--- src/rtl/multi_cycle_ctrl.sv ---
// ============================================================================
// Module   : multi_cycle_ctrl
// Purpose  : Main-control FSM for a multicycle MIPS datapath. It sequences
//            fetch, decode and execute for lw, sw, R-type, beq, addi and j.
//            It raises a one-cycle retire pulse and a sticky flag for
//            unsupported opcodes.
// Ports    : clk, rst_n      - rising-edge clock, async active-low reset
//            opcode[5:0]     - IR[31:26]
//            memReady        - memory finished the current access
//            pcWrite .. pcSrc - datapath control strobes and selects
//            instrDone       - registered pulse, instruction retired
//            illegalOp       - sticky, unsupported opcode seen
// Revision : 1.0 - initial release
// ============================================================================
`default_nettype none

module multi_cycle_ctrl (
  input  logic       clk,
  input  logic       rst_n,
  input  logic [5:0] opcode,
  input  logic       memReady,
  output logic       pcWrite,
  output logic       pcWriteCond,
  output logic       iorD,
  output logic       memRead,
  output logic       memWrite,
  output logic       irWrite,
  output logic       memToReg,
  output logic       regDst,
  output logic       regWrite,
  output logic       aluSrcA,
  output logic [1:0] aluSrcB,
  output logic [1:0] aluOp,
  output logic [1:0] pcSrc,
  output logic       instrDone,
  output logic       illegalOp
);

  typedef enum logic [3:0] {
    FETCH  = 4'd0,
    DECODE = 4'd1,
    MEMADR = 4'd2,
    MEMRD  = 4'd3,
    MEMWB  = 4'd4,
    MEMWR  = 4'd5,
    REXEC  = 4'd6,
    RWB    = 4'd7,
    BEQEX  = 4'd8,
    ADDIEX = 4'd9,
    ADDIWB = 4'd10,
    JEX    = 4'd11
  } state_t;

  localparam logic [5:0] OP_RTYPE = 6'b000000;
  localparam logic [5:0] OP_J     = 6'b000010;
  localparam logic [5:0] OP_BEQ   = 6'b000100;
  localparam logic [5:0] OP_ADDI  = 6'b001000;
  localparam logic [5:0] OP_LW    = 6'b100011;
  localparam logic [5:0] OP_SW    = 6'b101011;

  state_t state;
  logic   retire;

  // The last cycle of every legal instruction; a stalled store retires only
  // once memory accepts it.
  always_comb begin
    retire = 1'b0;
    case (state)
      MEMWB, RWB, BEQEX, ADDIWB, JEX: retire = 1'b1;
      MEMWR:                          retire = memReady;
      default:                        retire = 1'b0;
    endcase
  end

  always_ff @(posedge clk or negedge rst_n) begin
    if (!rst_n) begin
      state     <= FETCH;
      instrDone <= 1'b0;
      illegalOp <= 1'b0;
    end else begin
      instrDone <= retire;
      case (state)
        FETCH:  if (memReady) state <= DECODE;
        DECODE: begin
          case (opcode)
            OP_LW, OP_SW: state <= MEMADR;
            OP_RTYPE:     state <= REXEC;
            OP_BEQ:       state <= BEQEX;
            OP_ADDI:      state <= ADDIEX;
            OP_J:         state <= JEX;
            default: begin
              state     <= FETCH;
              illegalOp <= 1'b1;
            end
          endcase
        end
        MEMADR: state <= (opcode == OP_SW) ? MEMWR : MEMRD;
        MEMRD:  if (memReady) state <= MEMWB;
        MEMWB:  state <= FETCH;
        MEMWR:  if (memReady) state <= FETCH;
        REXEC:  state <= RWB;
        RWB:    state <= FETCH;
        BEQEX:  state <= FETCH;
        ADDIEX: state <= ADDIWB;
        ADDIWB: state <= FETCH;
        JEX:    state <= FETCH;
        // Unencoded values recover to FETCH.
        default: state <= FETCH;
      endcase
    end
  end

  // Moore decode of the state register. The only input-dependent terms are
  // the FETCH IR/PC load, which waits for memReady. That load is also
  // qualified by rst_n, because reset forces the state to FETCH
  // asynchronously and memReady may still be high.
  always_comb begin
    pcWrite     = 1'b0;
    pcWriteCond = 1'b0;
    iorD        = 1'b0;
    memRead     = 1'b0;
    memWrite    = 1'b0;
    irWrite     = 1'b0;
    memToReg    = 1'b0;
    regDst      = 1'b0;
    regWrite    = 1'b0;
    aluSrcA     = 1'b0;
    aluSrcB     = 2'b00;
    aluOp       = 2'b00;
    pcSrc       = 2'b00;
    case (state)
      FETCH: begin
        memRead = 1'b1;
        aluSrcB = 2'b01;
        irWrite = memReady & rst_n;
        pcWrite = memReady & rst_n;
      end
      DECODE: aluSrcB = 2'b11;
      MEMADR: begin
        aluSrcA = 1'b1;
        aluSrcB = 2'b10;
      end
      MEMRD: begin
        memRead = 1'b1;
        iorD    = 1'b1;
      end
      MEMWB: begin
        regWrite = 1'b1;
        memToReg = 1'b1;
      end
      MEMWR: begin
        iorD     = 1'b1;
        memWrite = 1'b1;
      end
      REXEC: begin
        aluSrcA = 1'b1;
        aluOp   = 2'b10;
      end
      RWB: begin
        regWrite = 1'b1;
        regDst   = 1'b1;
      end
      BEQEX: begin
        aluSrcA     = 1'b1;
        aluOp       = 2'b01;
        pcWriteCond = 1'b1;
        pcSrc       = 2'b01;
      end
      ADDIEX: begin
        aluSrcA = 1'b1;
        aluSrcB = 2'b10;
      end
      ADDIWB: regWrite = 1'b1;
      JEX: begin
        pcWrite = 1'b1;
        pcSrc   = 2'b10;
      end
      default: ;
    endcase
  end

endmodule

`default_nettype wire

--- config.mk ---
export PLATFORM = asap7
export DESIGN_NAME = multi_cycle_ctrl
export DESIGN_NICKNAME = d
export VERILOG_FILES = /design/src/rtl/multi_cycle_ctrl.sv
export SDC_FILE = /design/constraint.sdc
export NUM_CORES = 1
export LEC_CHECK = 0
export ABC_AREA = 1
export BUFFER_PORTS_ARGS = -buffer_cell BUFx2_ASAP7_75t_R
export CAP_MARGIN = 20
export CORE_ASPECT_RATIO = 1.25
export CORE_UTILIZATION = 44
export CORNER = WC
export CTS_CLUSTER_SIZE = 16
export DETAILED_ROUTE_END_ITERATION = 8
export GPL_TIMING_DRIVEN = 0
export PLACE_DENSITY = 0.69
export SYNTH_ARGS = -nofsm -noshare
export SYNTH_HDL_FRONTEND = slang
export SYNTH_SLANG_ARGS = --single-unit
--- constraint.sdc ---
# times in ps, capacitances in fF
create_clock -name clk -period 450 [get_ports clk]
set_clock_uncertainty 15 [all_clocks]
set_input_delay 22.5 -clock clk [delete_from_list [all_inputs] [get_ports clk]]
set_output_delay 22.5 -clock clk [all_outputs]
set_load 1 [all_outputs]
==> flow_summary_export.csv, run 1 <==
group,metric,value,unit
synth,synthAdderAreaFrac,0,%
critical_path,r2r_start,"state[3]$_DFFE_PN0P_",
clocking,htreeDepth,1,
synth,synth_comb_area_leader,"simple AND/OR/NAND/NOR gates",
place,port_buffers,26,
critical_path,max_stage_delay,119,ps
place,gp_congestion,0.477,
timing,finalMaxSlewViolations,0,
timing,setup_viol,0,
grt,grt_pass1_vias,921,
routing,ant_nets,0,
critical_path,rr_worst_depth,7,
synth,seq_area_frac_synth,20.3,%
critical_path,cp-start-kind,"register",
layout,fin_nets,150,
layout,drive_above_1_share,41.0,%
critical_path,cp.buffers_inverters,2,
synth,netlist_instances,99,
layout,final_cells,179,
routing,vias_per_cell,4.99,
die,placementRows,20,
grt,grtUsageTotal,5.76,%
grt,grt_overflow,0,
die,die_y,7.65,microns
synth,synth_compound_area_share,18.2,%
critical_path,cp-startpoint,"state[3]$_DFFE_PN0P_",
timing,maxSlewHeadroom,70.1,%
die,die_x,6.52,microns
layout,syn_to_final_growth,36.9,%
routing,drc_errors,0,
run,maxCapViolCount,0,
critical_path,crit_type,"reg -> out",
power,power_density,8240,mW/mm^2
synth,syn-cell-area,11.2,sq um
routing,drt_wl_total,209,microns
clocking,cts_buffers,3,
grt,grt_max_degree,7,
power,power_leakage,176,nW
die,dieArea,49.8,sq um
clocking,root_buffer,"BUFx2",
timing,finalSetupTns,0,ps
die,start_util,46.4,%
clocking,clk_latency,51,ps
critical_path,path_cells,"INVx1, NAND2x2, NOR2x1, OR4x1, BUFx2",
clocking,ctsLongestPathBuffers,2,
routing,drt-pass1-iter-count,2,
routing,vias,894,
synth,synth-simple-area-share,51.4,%
routing,wl_per_cell,1.17,microns
layout,fillers,155,
synth,synth_area_per_cell,0.113,sq um
critical_path,critPathSlowestCell,"DFFASRHQNx1",
timing,timing.fmax,2310,MHz
timing,finalCritPeriodShare,96.3,%
power,vdd_drop_max,3.13,mV
place,post-dp-hpwl,184,microns
synth,synth_area_leaders,"DFFASRHQNx1, NOR2x1, NAND2x1, OAI21x1, NAND2x2",
critical_path,critPathTopFamily,"simple AND/OR/NAND/NOR gates",
clocking,cts_tree,"built",
layout,antenna_cells,0,
routing,drt_iter0_drc,7,
timing,tightest_slew,95.6,ps
clocking,clk_pin_slew,18,ps
die,core-area,24.2,sq um
synth,ys_ff_latch,6,
grt,grt_pass1_wl,377,microns
critical_path,r2r-end,"state[1]$_DFFE_PN0P_",
place,dp_cells,170,
critical_path,r2r_slack,67,ps
synth,synth_top_cell_area_share,20.3,%
synth,synth.distinct_cells,23,
critical_path,cp.arrival,396,ps
critical_path,cp.required,413,ps
timing,final.min_clock_period,433,ps
synth,ys_warn_count,1,
outcome,run_status,"finished clean",
timing,hold_viol,0,
clocking,cts.sinks,6,
die,ioPinCount,27,
synth,synth_xor_area_share,0,%
min_path,hp-class,"in -> async",
critical_path,crit_fanout,5,
critical_path,end_kind,"primary output",
synth,synth_area_leader_cell,"DFFASRHQNx1",
timing,rsz0062_at_grt,"no",
## stage by stage
| stage | area [sq um] | worst slack (ps) | power, mW | hold slack (ps) | utilization [%] |
|---|---|---|---|---|---|
| 5_1_grt | 15.4 | 3.19 | 0.133 | 2.29 | 63.5 |
| 2_1_floorplan | 11.4 | 86.5 | 0.0923 | -20.7 | - |
| 3_5_place_dp | 14.5 | 40.1 | 0.112 | 8.05 | 59.9 |
| 3_3_place_gp | 14.5 | 40.4 | 0.112 | 7.70 | 59.9 |
| 4_1_cts | 15.1 | 2.40 | 0.125 | 0.109 | 62.3 |
| 6_report | 15.4 | 16.7 | 0.127 | 2.22 | 63.5 |
## logic make-up (layout without fill, tap and decap cells)
family,Yosys count,count (layout)
DFF,6,6
and+or+nand+nor,56,56
other,1,6
buffers and inverters,18,53
AOI/OAI and AO/OA,18,18
## sequential cells by signal, indices dropped and copies added (netlist names)
name / flops
illegalOp: 1
instrDone: 1
state: 4
## final cells by class
cell class / instances / area, sq um / share of cell area [%]
Timing Repair Buffer: 32 / 2.48 / 16.1
Tap cell: 40 / 1.17 / 7.59
Buffer: 3 / 0.292 / 1.90
Clock buffer: 3 / 0.219 / 1.42
Multi-Input combinational cell: 74 / 7.87 / 51.2
Tie cell: 6 / 0.262 / 1.71
Sequential cell: 6 / 2.27 / 14.8
Inverter: 15 / 0.802 / 5.22
## how the worst max path moves through the flow
stage                                       to  slack, ps  depth (start not counted)
after global placement              aluSrcB[1]         40                          6
after detailed placement            aluSrcB[1]         40                          6
after CTS                           aluSrcB[1]          2                          6
after floorplan           state[1]$_DFFE_PN0P_         86                          7
final                                  aluSrcA         17                          5
after global routing                aluSrcB[1]          3                          6
## worst reg2reg max path, stage delays in order (launching register included)
cell and delay, ps:
DFFASRHQNx1 123, INVx1 52, NAND2x2 35, NOR2x1 39, NOR2x1 26, NAND2x1 24
NOR2x1 19, NAND2x1 19
## repair_timing
item | in CTS | in global routing
setup buffers | 1 | 2
hold buffers | 2 | 1
endpoints found under the hold margin | 6 | 1
setup endpoints to repair | 1 | 2
resized for setup | 1 | 0
gates cloned | 0 | 0
pin swaps | 0 | 0
## layout by cell type (no fill, tap or decap)
cell / netlist / final
TIEHIx1: 1 / 6
OR4x1: 1 / 1
DFFASRHQNx1: 6 / 6
BUFx6f: 1 / 3
NOR2x2: 2 / 2
OA211x2: 1 / 1
OAI21x1: 8 / 8
NAND2x1: 13 / 12
AND4x2: 1 / 1
INVx1: 10 / 10
NAND2x2: 6 / 7
AOI21x1: 7 / 7
AND2x2: 1 / 1
INVx3: 3 / 3
NOR3x1: 1 / 1
INVx2: 1 / 1
OR2x2: 2 / 2
INVx4: 1 / 1
NOR2x1: 23 / 23
OR3x1: 2 / 2
NAND3x1: 4 / 4
BUFx2: 2 / 35
AO21x1: 2 / 2
## power by group
part	switching (mW)	internal (mW)	total (mW)	leakage, nW
registers	0.00353	0.0164	0.0199	13.4
clock network	0.00401	0.00524	0.00926	2.83
logic	0.0575	0.0397	0.0974	160
## layer usage
layer,global-route usage (%),wire (microns)
M7,0,0
M6,0,0
M5,1.54,10
M4,2.29,13
M3,13.9,118
M2,9.87,66
## Yosys cell counts, drive strengths merged
library cell  instances
OR4                   1
AOI21                 7
AND2                  1
NAND2                19
INV                  15
NOR3                  1
NOR2                 25
AO21                  2
NAND3                 4
TIEHI                 1
OA211                 1
DFFASRHQN             6
BUF                   3
OAI21                 8
OR3                   2
AND4                  1
OR2                   2
(Power assumes the default switching activity.)
==> run 2: changes to the inputs <==
Settings changed: ABC_AREA 1 to 0, PLACE_DENSITY 0.69 to 0.7.
==> run 2 against run 1 <==
  * Global-route usage grew 0.84 points
  * Critical path depth grew 1
  * First-iteration DRC count up 43%
  * Synthesized area shrank 12%
  * Final area down 13%
  * Synthesized cell count is 13% lower
  * Sequential power increased by 8%
  * Routed wire length is 3.3% higher
  * Power increased by 1.2%
  * Cell count shrank 11%
  * Largest power group unchanged
  * Highest routed layer unchanged
==> flow_summary_export.csv, run 2 <==
group,metric,value,unit
synth,seq_area_frac_synth,23.1,%
synth,synthTopCellsByCount,"AND3x1, INVx1, NAND2x1",
synth,synth_area_leader_cell,"DFFASRHQNx1",
place,placed_area,13.0,sq um
layout,top_regs,"state x4, illegalOp x1, instrDone x1",
die,die_x,6.23,microns
die,die_y,7.28,microns
clocking,cts.sinks,6,
die,core-area,21.3,sq um
power,power_leakage,152,nW
die,start_util,46.1,%
synth,synthFlopType,"DFFASRHQNx1",
clocking,ctsLongestPathBuffers,2,
timing,maxSlewHeadroom,69.6,%
timing,finalMaxSlewViolations,0,
timing,tightest_slew,97.4,ps
clocking,ctsResizeCount,0,
timing,rsz0062_at_grt,"no",
power,p_switching,55.4,uW
die,ioPinCount,27,
synth,netlist_instances,86,
synth,synthArstFlopShare,100,%
clocking,htreeDepth,1,
synth,ys_warn_count,1,
critical_path,cp.arrival,388,ps
power,pwr-share-comb,76.1,%
clocking,cts_buffers,3,
timing,finalCritPeriodShare,94.5,%
grt,grt_max_degree,11,
clocking,clk_latency,52,ps
clocking,cts_tree,"built",
layout,fin_nets,133,
timing,finalSetupTns,0,ps
critical_path,critPathSlowestCell,"DFFASRHQNx1",
min_path,hp-class,"in -> async",
timing,hold_viol,0,
layout,finalInstanceArea,13.4,sq um
routing,drt_wl_total,216,microns
outcome,run_status,"finished clean",
layout,seqCellArea,2.27,sq um
power,pwr-share-clk,7.2,%
power,vdd_drop_max,3.00,mV
power,power_density,9550,mW/mm^2
clocking,clk_pin_slew,18,ps
grt,grtUsageTotal,6.60,%
power,intPower,72.6,uW
timing,final.min_clock_period,425,ps
timing,setup_viol,0,
routing,drt_iter0_drc,10,
place,port_buffers,26,
routing,vias,888,
place,post-dp-hpwl,179,microns
timing,timing.fmax,2350,MHz
layout,antenna_cells,0,
layout,largest_reg_flops,4,
synth,synth_top_cell_area_share,23.1,%
run,maxCapViolCount,0,
critical_path,cp.required,413,ps
synth,ys_ff_latch,6,
critical_path,end_kind,"primary output",
critical_path,cp_common_cell,"AO21x1",
die,placementRows,19,
critical_path,crit_fanout,10,
layout,final_cell_mix,"BUFx2, INVx1, AND3x1, NAND2x1",
synth,synth_area_per_cell,0.114,sq um
power,sequentialPowerShare,16.7,%
routing,ant_nets,0,
critical_path,crit_type,"reg -> out",
clocking,root_buffer,"BUFx2",
synth,synth.distinct_cells,27,
critical_path,max_stage_delay,111,ps
die,dieArea,45.3,sq um
layout,final_common_cell,"BUFx2",
routing,drt-pass1-iter-count,2,
routing,vias_per_cell,5.55,
place,gp_congestion,0.486,
routing,wl_per_cell,1.35,microns
critical_path,path_cells,"BUFx3, INVx1, AND2x2, AO21x1, AO21x1, BUFx2",
layout,fillers,142,
grt,grt_pass1_vias,915,
grt,grt_overflow,0,
synth,synth_area_leaders,"DFFASRHQNx1, AND3x1, XOR2x2, NAND2x1, AO21x1",
critical_path,cp-start-kind,"register",
layout,syn_to_final_growth,36.5,%
layout,multi_input_area,6.53,sq um
layout,drive_above_1_share,45.9,%
grt,grt_pass1_wl,377,microns
power,switching_share,43.2,%
layout,top_register,"state",
synth,syn-cell-area,9.83,sq um
routing,drc_errors,0,
run 2: cell count changes after synthesis, sizes merged, moves of 5 or more:
| cell | previous run | this run |
|---|---|---|
| NOR2 | 25 | 4 |
| NAND2 | 19 | 7 |
| INV | 15 | 10 |
| OAI21 | 8 | 3 |
| AOI21 | 7 | 1 |
| AND3 | 0 | 11 |
run 2: per-stage QoR:
stage / worst slack [ps] / util, % / hold WS [ps] / power (mW) / std cells
5_1_grt: 6.03 / 62.9 / 3.16 / 0.135 / 160
4_1_cts: 22.3 / 62.9 / 1.57 / 0.129 / 160
3_3_place_gp: 79.6 / 61.2 / 6.88 / 0.119 / 155
2_1_floorplan: 95.8 / - / -20.7 / 0.0968 / 91
6_report: 24.7 / 62.9 / 0.998 / 0.128 / 160
3_5_place_dp: 78.7 / 61.2 / 7.65 / 0.119 / 155
run 2: kinds of logic after synthesis:
group | count (synthesis) | share of synthesized area [%]
flops | 6 | 23.1
compound gates | 19 | 22.0
buf+inv | 17 | 9.94
simple gates | 39 | 38.0
xor+xnor | 4 | 6.53
other cells | 1 | 0.445
run 2: final timing paths:
| kind | slack, ps | from | to | depth (start not counted) |
|---|---|---|---|---|
| hold / removal | 1 | rst_n | instrDone$_DFF_PN0_ | 3 |
| min in group clk | 5 | opcode[2] | state[2]$_DFFE_PN0P_ | 3 |
| setup / recovery | 25 | state[2]$_DFFE_PN0P_ | regWrite | 6 |
| setup reg to reg | 78 | state[0]$_DFFE_PN0P_ | state[2]$_DFFE_PN0P_ | 5 |
| hold reg to reg | 66 | illegalOp$_DFFE_PN0P_ | illegalOp$_DFFE_PN0P_ | 1 |
| max in group asynchronous | 402 | rst_n | illegalOp$_DFFE_PN0P_ | 3 |
run 2: repair_timing:
item | 4_1_cts | 5_1_grt
hold buffers | 2 | 0
setup buffers | 0 | 0
hold endpoints to repair | 6 | 0
run 2: area by class of cell:
cell class              count  area share, %
tie cells                   6           1.96
well taps                  38           8.26
multi-input cells          62           48.7
inverters                  10           3.26
clock buffers               3           1.63
flip-flops and latches      6           17.0
repair buffers             28           15.2
plain buffers               7           4.02
run 2: power by group through the flow:
stage | sequential [mW] | combinational [mW] | clock, mW
floorplan | 0.0211 | 0.0757 | 0
global placement | 0.0216 | 0.0973 | 0
detailed placement | 0.0216 | 0.0976 | 0
CTS | 0.0214 | 0.0982 | 0.00933
global route | 0.0218 | 0.103 | 0.00990
finish | 0.0214 | 0.0975 | 0.00928
run 2: routing by layer:
metal  GRT usage (%)  vias up  routed length [microns]
M7                 0        -                        0
M6                 0        0                        0
M5              1.95        0                        8
M4              2.89       12                       25
M3              14.2       58                      111
M2              13.0      454                       71
M1                 -      364                        -
run 2: worst max-delay path: cells and delay by family (launching register included):
kind	cells	cell delay [ps]
simple gates	1	47
flops	1	111
buf+inv	3	119
compound gates	2	58
==> run 3: changes to the inputs <==
Settings changed: PLACE_DENSITY 0.7 to 0.73.
Clock period 450 ps to 390 ps, I/O delays scaled along.
==> run 3 against run 2 <==
  * Global-route usage is 0.053 points higher
  * Critical path type unchanged
  * Via count is 5.2% higher
  * Count of clock-buffer cells in the layout stayed put
==> flow_summary_export.csv, run 3 (synthesis gave the netlist of run 2 again) <==
group,metric,value,unit
clocking,ctsLongestPathBuffers,2,
timing,tightest_slew,96.3,ps
die,start_util,46.1,%
critical_path,crit_fanout,4,
place,placed_area,13.0,sq um
place,dpl_worst_slack,17.8,ps
die,die_x,6.23,microns
power,power_leakage,165,nW
die,core-area,21.3,sq um
timing,finalCritPeriodShare,97.3,%
layout,top_regs,"state x4, illegalOp x1, instrDone x1",
grt,grt_pass1_vias,914,
layout,largest_reg_flops,4,
power,vdd_drop_max,3.74,mV
critical_path,path_cells,"BUFx3, AND3x4, AND4x2, OR2x2, BUFx3",
timing,timing.fmax,2630,MHz
routing,drt-pass1-iter-count,2,
layout,finalInstanceArea,14.1,sq um
clocking,cts.sinks,6,
timing,rsz0062_at_grt,"no",
critical_path,critPathSlowestCell,"DFFASRHQNx1",
routing,drc_errors,0,
timing,maxSlewHeadroom,69.9,%
timing,holdWs,4.03,ps
grt,grt_overflow,0,
layout,final_cells,167,
critical_path,cp-start-kind,"register",
timing,setup_ws,10.5,ps
place,post-dp-hpwl,183,microns
routing,vias,934,
layout,drive_above_1_share,51.2,%
timing,finalMaxSlewViolations,0,
clocking,clk_latency,52,ps
power,power_density,11100,mW/mm^2
clocking,cts_tree,"built",
place,port_buffers,26,
layout,top_register,"state",
run,maxCapViolCount,0,
critical_path,crit_type,"reg -> out",
layout,fin_nets,140,
place,dp_cells,155,
layout,final_cell_mix,"BUFx2, AND3x1, INVx1, NAND2x1",
layout,syn_to_final_growth,43.2,%
critical_path,end_kind,"primary output",
routing,ant_nets,0,
timing,setup_viol,0,
critical_path,cp.arrival,345,ps
routing,wl_per_cell,1.38,microns
grt,grt_pass1_wl,383,microns
critical_path,max_stage_delay,106,ps
grt,grtUsageTotal,6.66,%
routing,drt_iter0_drc,18,
clocking,root_buffer,"BUFx2",
min_path,hp-class,"in -> reg",
critical_path,cp_common_cell,"BUFx3",
routing,vias_per_cell,5.59,
routing,drt_wl_total,231,microns
layout,final_common_cell,"BUFx2",
die,dieArea,45.3,sq um
timing,hold_viol,0,
layout,antenna_cells,0,
clocking,clk_pin_slew,18,ps
die,ioPinCount,27,
timing,final.min_clock_period,380,ps
clocking,cts_buffers,3,
die,placementRows,19,
timing,finalSetupTns,0,ps
clocking,htreeDepth,1,
grt,grt_max_degree,11,
critical_path,cp.required,356,ps
place,gp_congestion,0.493,
die,die_y,7.28,microns
outcome,run_status,"finished clean",
[run 3: path summary, 6_finish.rpt]
path / startpoint / end / slack (ps) / cells past startpoint
min: opcode[2] / state[2]$_DFFE_PN0P_ / 4 / 3
max in group asynchronous: rst_n / illegalOp$_DFFE_PN0P_ / 321 / 4
min reg2reg: illegalOp$_DFFE_PN0P_ / illegalOp$_DFFE_PN0P_ / 68 / 1
max: state[3]$_DFFE_PN0P_ / pcWrite / 10 / 5
max reg2reg: state[2]$_DFFE_PN0P_ / state[0]$_DFFE_PN0P_ / 16 / 5
min in group asynchronous: rst_n / instrDone$_DFF_PN0_ / 22 / 4
[run 3: routing by layer]
layer / vias up / track usage (%) / wire length, microns
M5: 0 / 1.65 / 8
M3: 62 / 14.8 / 121
M7: - / 0 / 0
M6: 0 / 0 / 0
M1: 378 / - / -
M4: 13 / 2.69 / 24
M2: 481 / 13.1 / 76
[run 3: metrics by stage]
step	power, mW	utilization [%]
floorplan	0.112	-
global placement	0.137	61.2
detailed placement	0.138	61.2
CTS	0.153	64.5
global route	0.164	66.0
finish	0.157	66.0
[run 3: layout make-up]
cell class,count,area [sq um]
Fill cell,138,7.26
Clock buffer,3,0.219
Buffer,6,0.525
Timing Repair Buffer,36,2.67
Sequential cell,6,2.27
Inverter,10,0.481
Multi-Input combinational cell,62,6.53
Tie cell,6,0.262
Tap cell,38,1.11
[run 3: where the power goes]
part / leakage, nW / internal (mW) / total (mW) / switching, mW
Combinational: 148 / 0.0630 / 0.122 / 0.0592
Sequential: 14.0 / 0.0203 / 0.0236 / 0.00335
Clock: 2.83 / 0.00605 / 0.0107 / 0.00468
[run 3: timing repair]
action / in CTS / in global routing
endpoints found under the hold margin: 6 / 0
setup buffers: 3 / 4
hold buffers: 3 / 0
endpoints found under the setup margin: 7 / 7
gates resized for setup: 3 / 4
pin swaps: 0 / 2
[run 3: worst max-delay path: cells and delay by family (launching register included)]
family        cells  cell delay (ps)
buf+inv           2               67
flops             1              106
simple gates      3              120
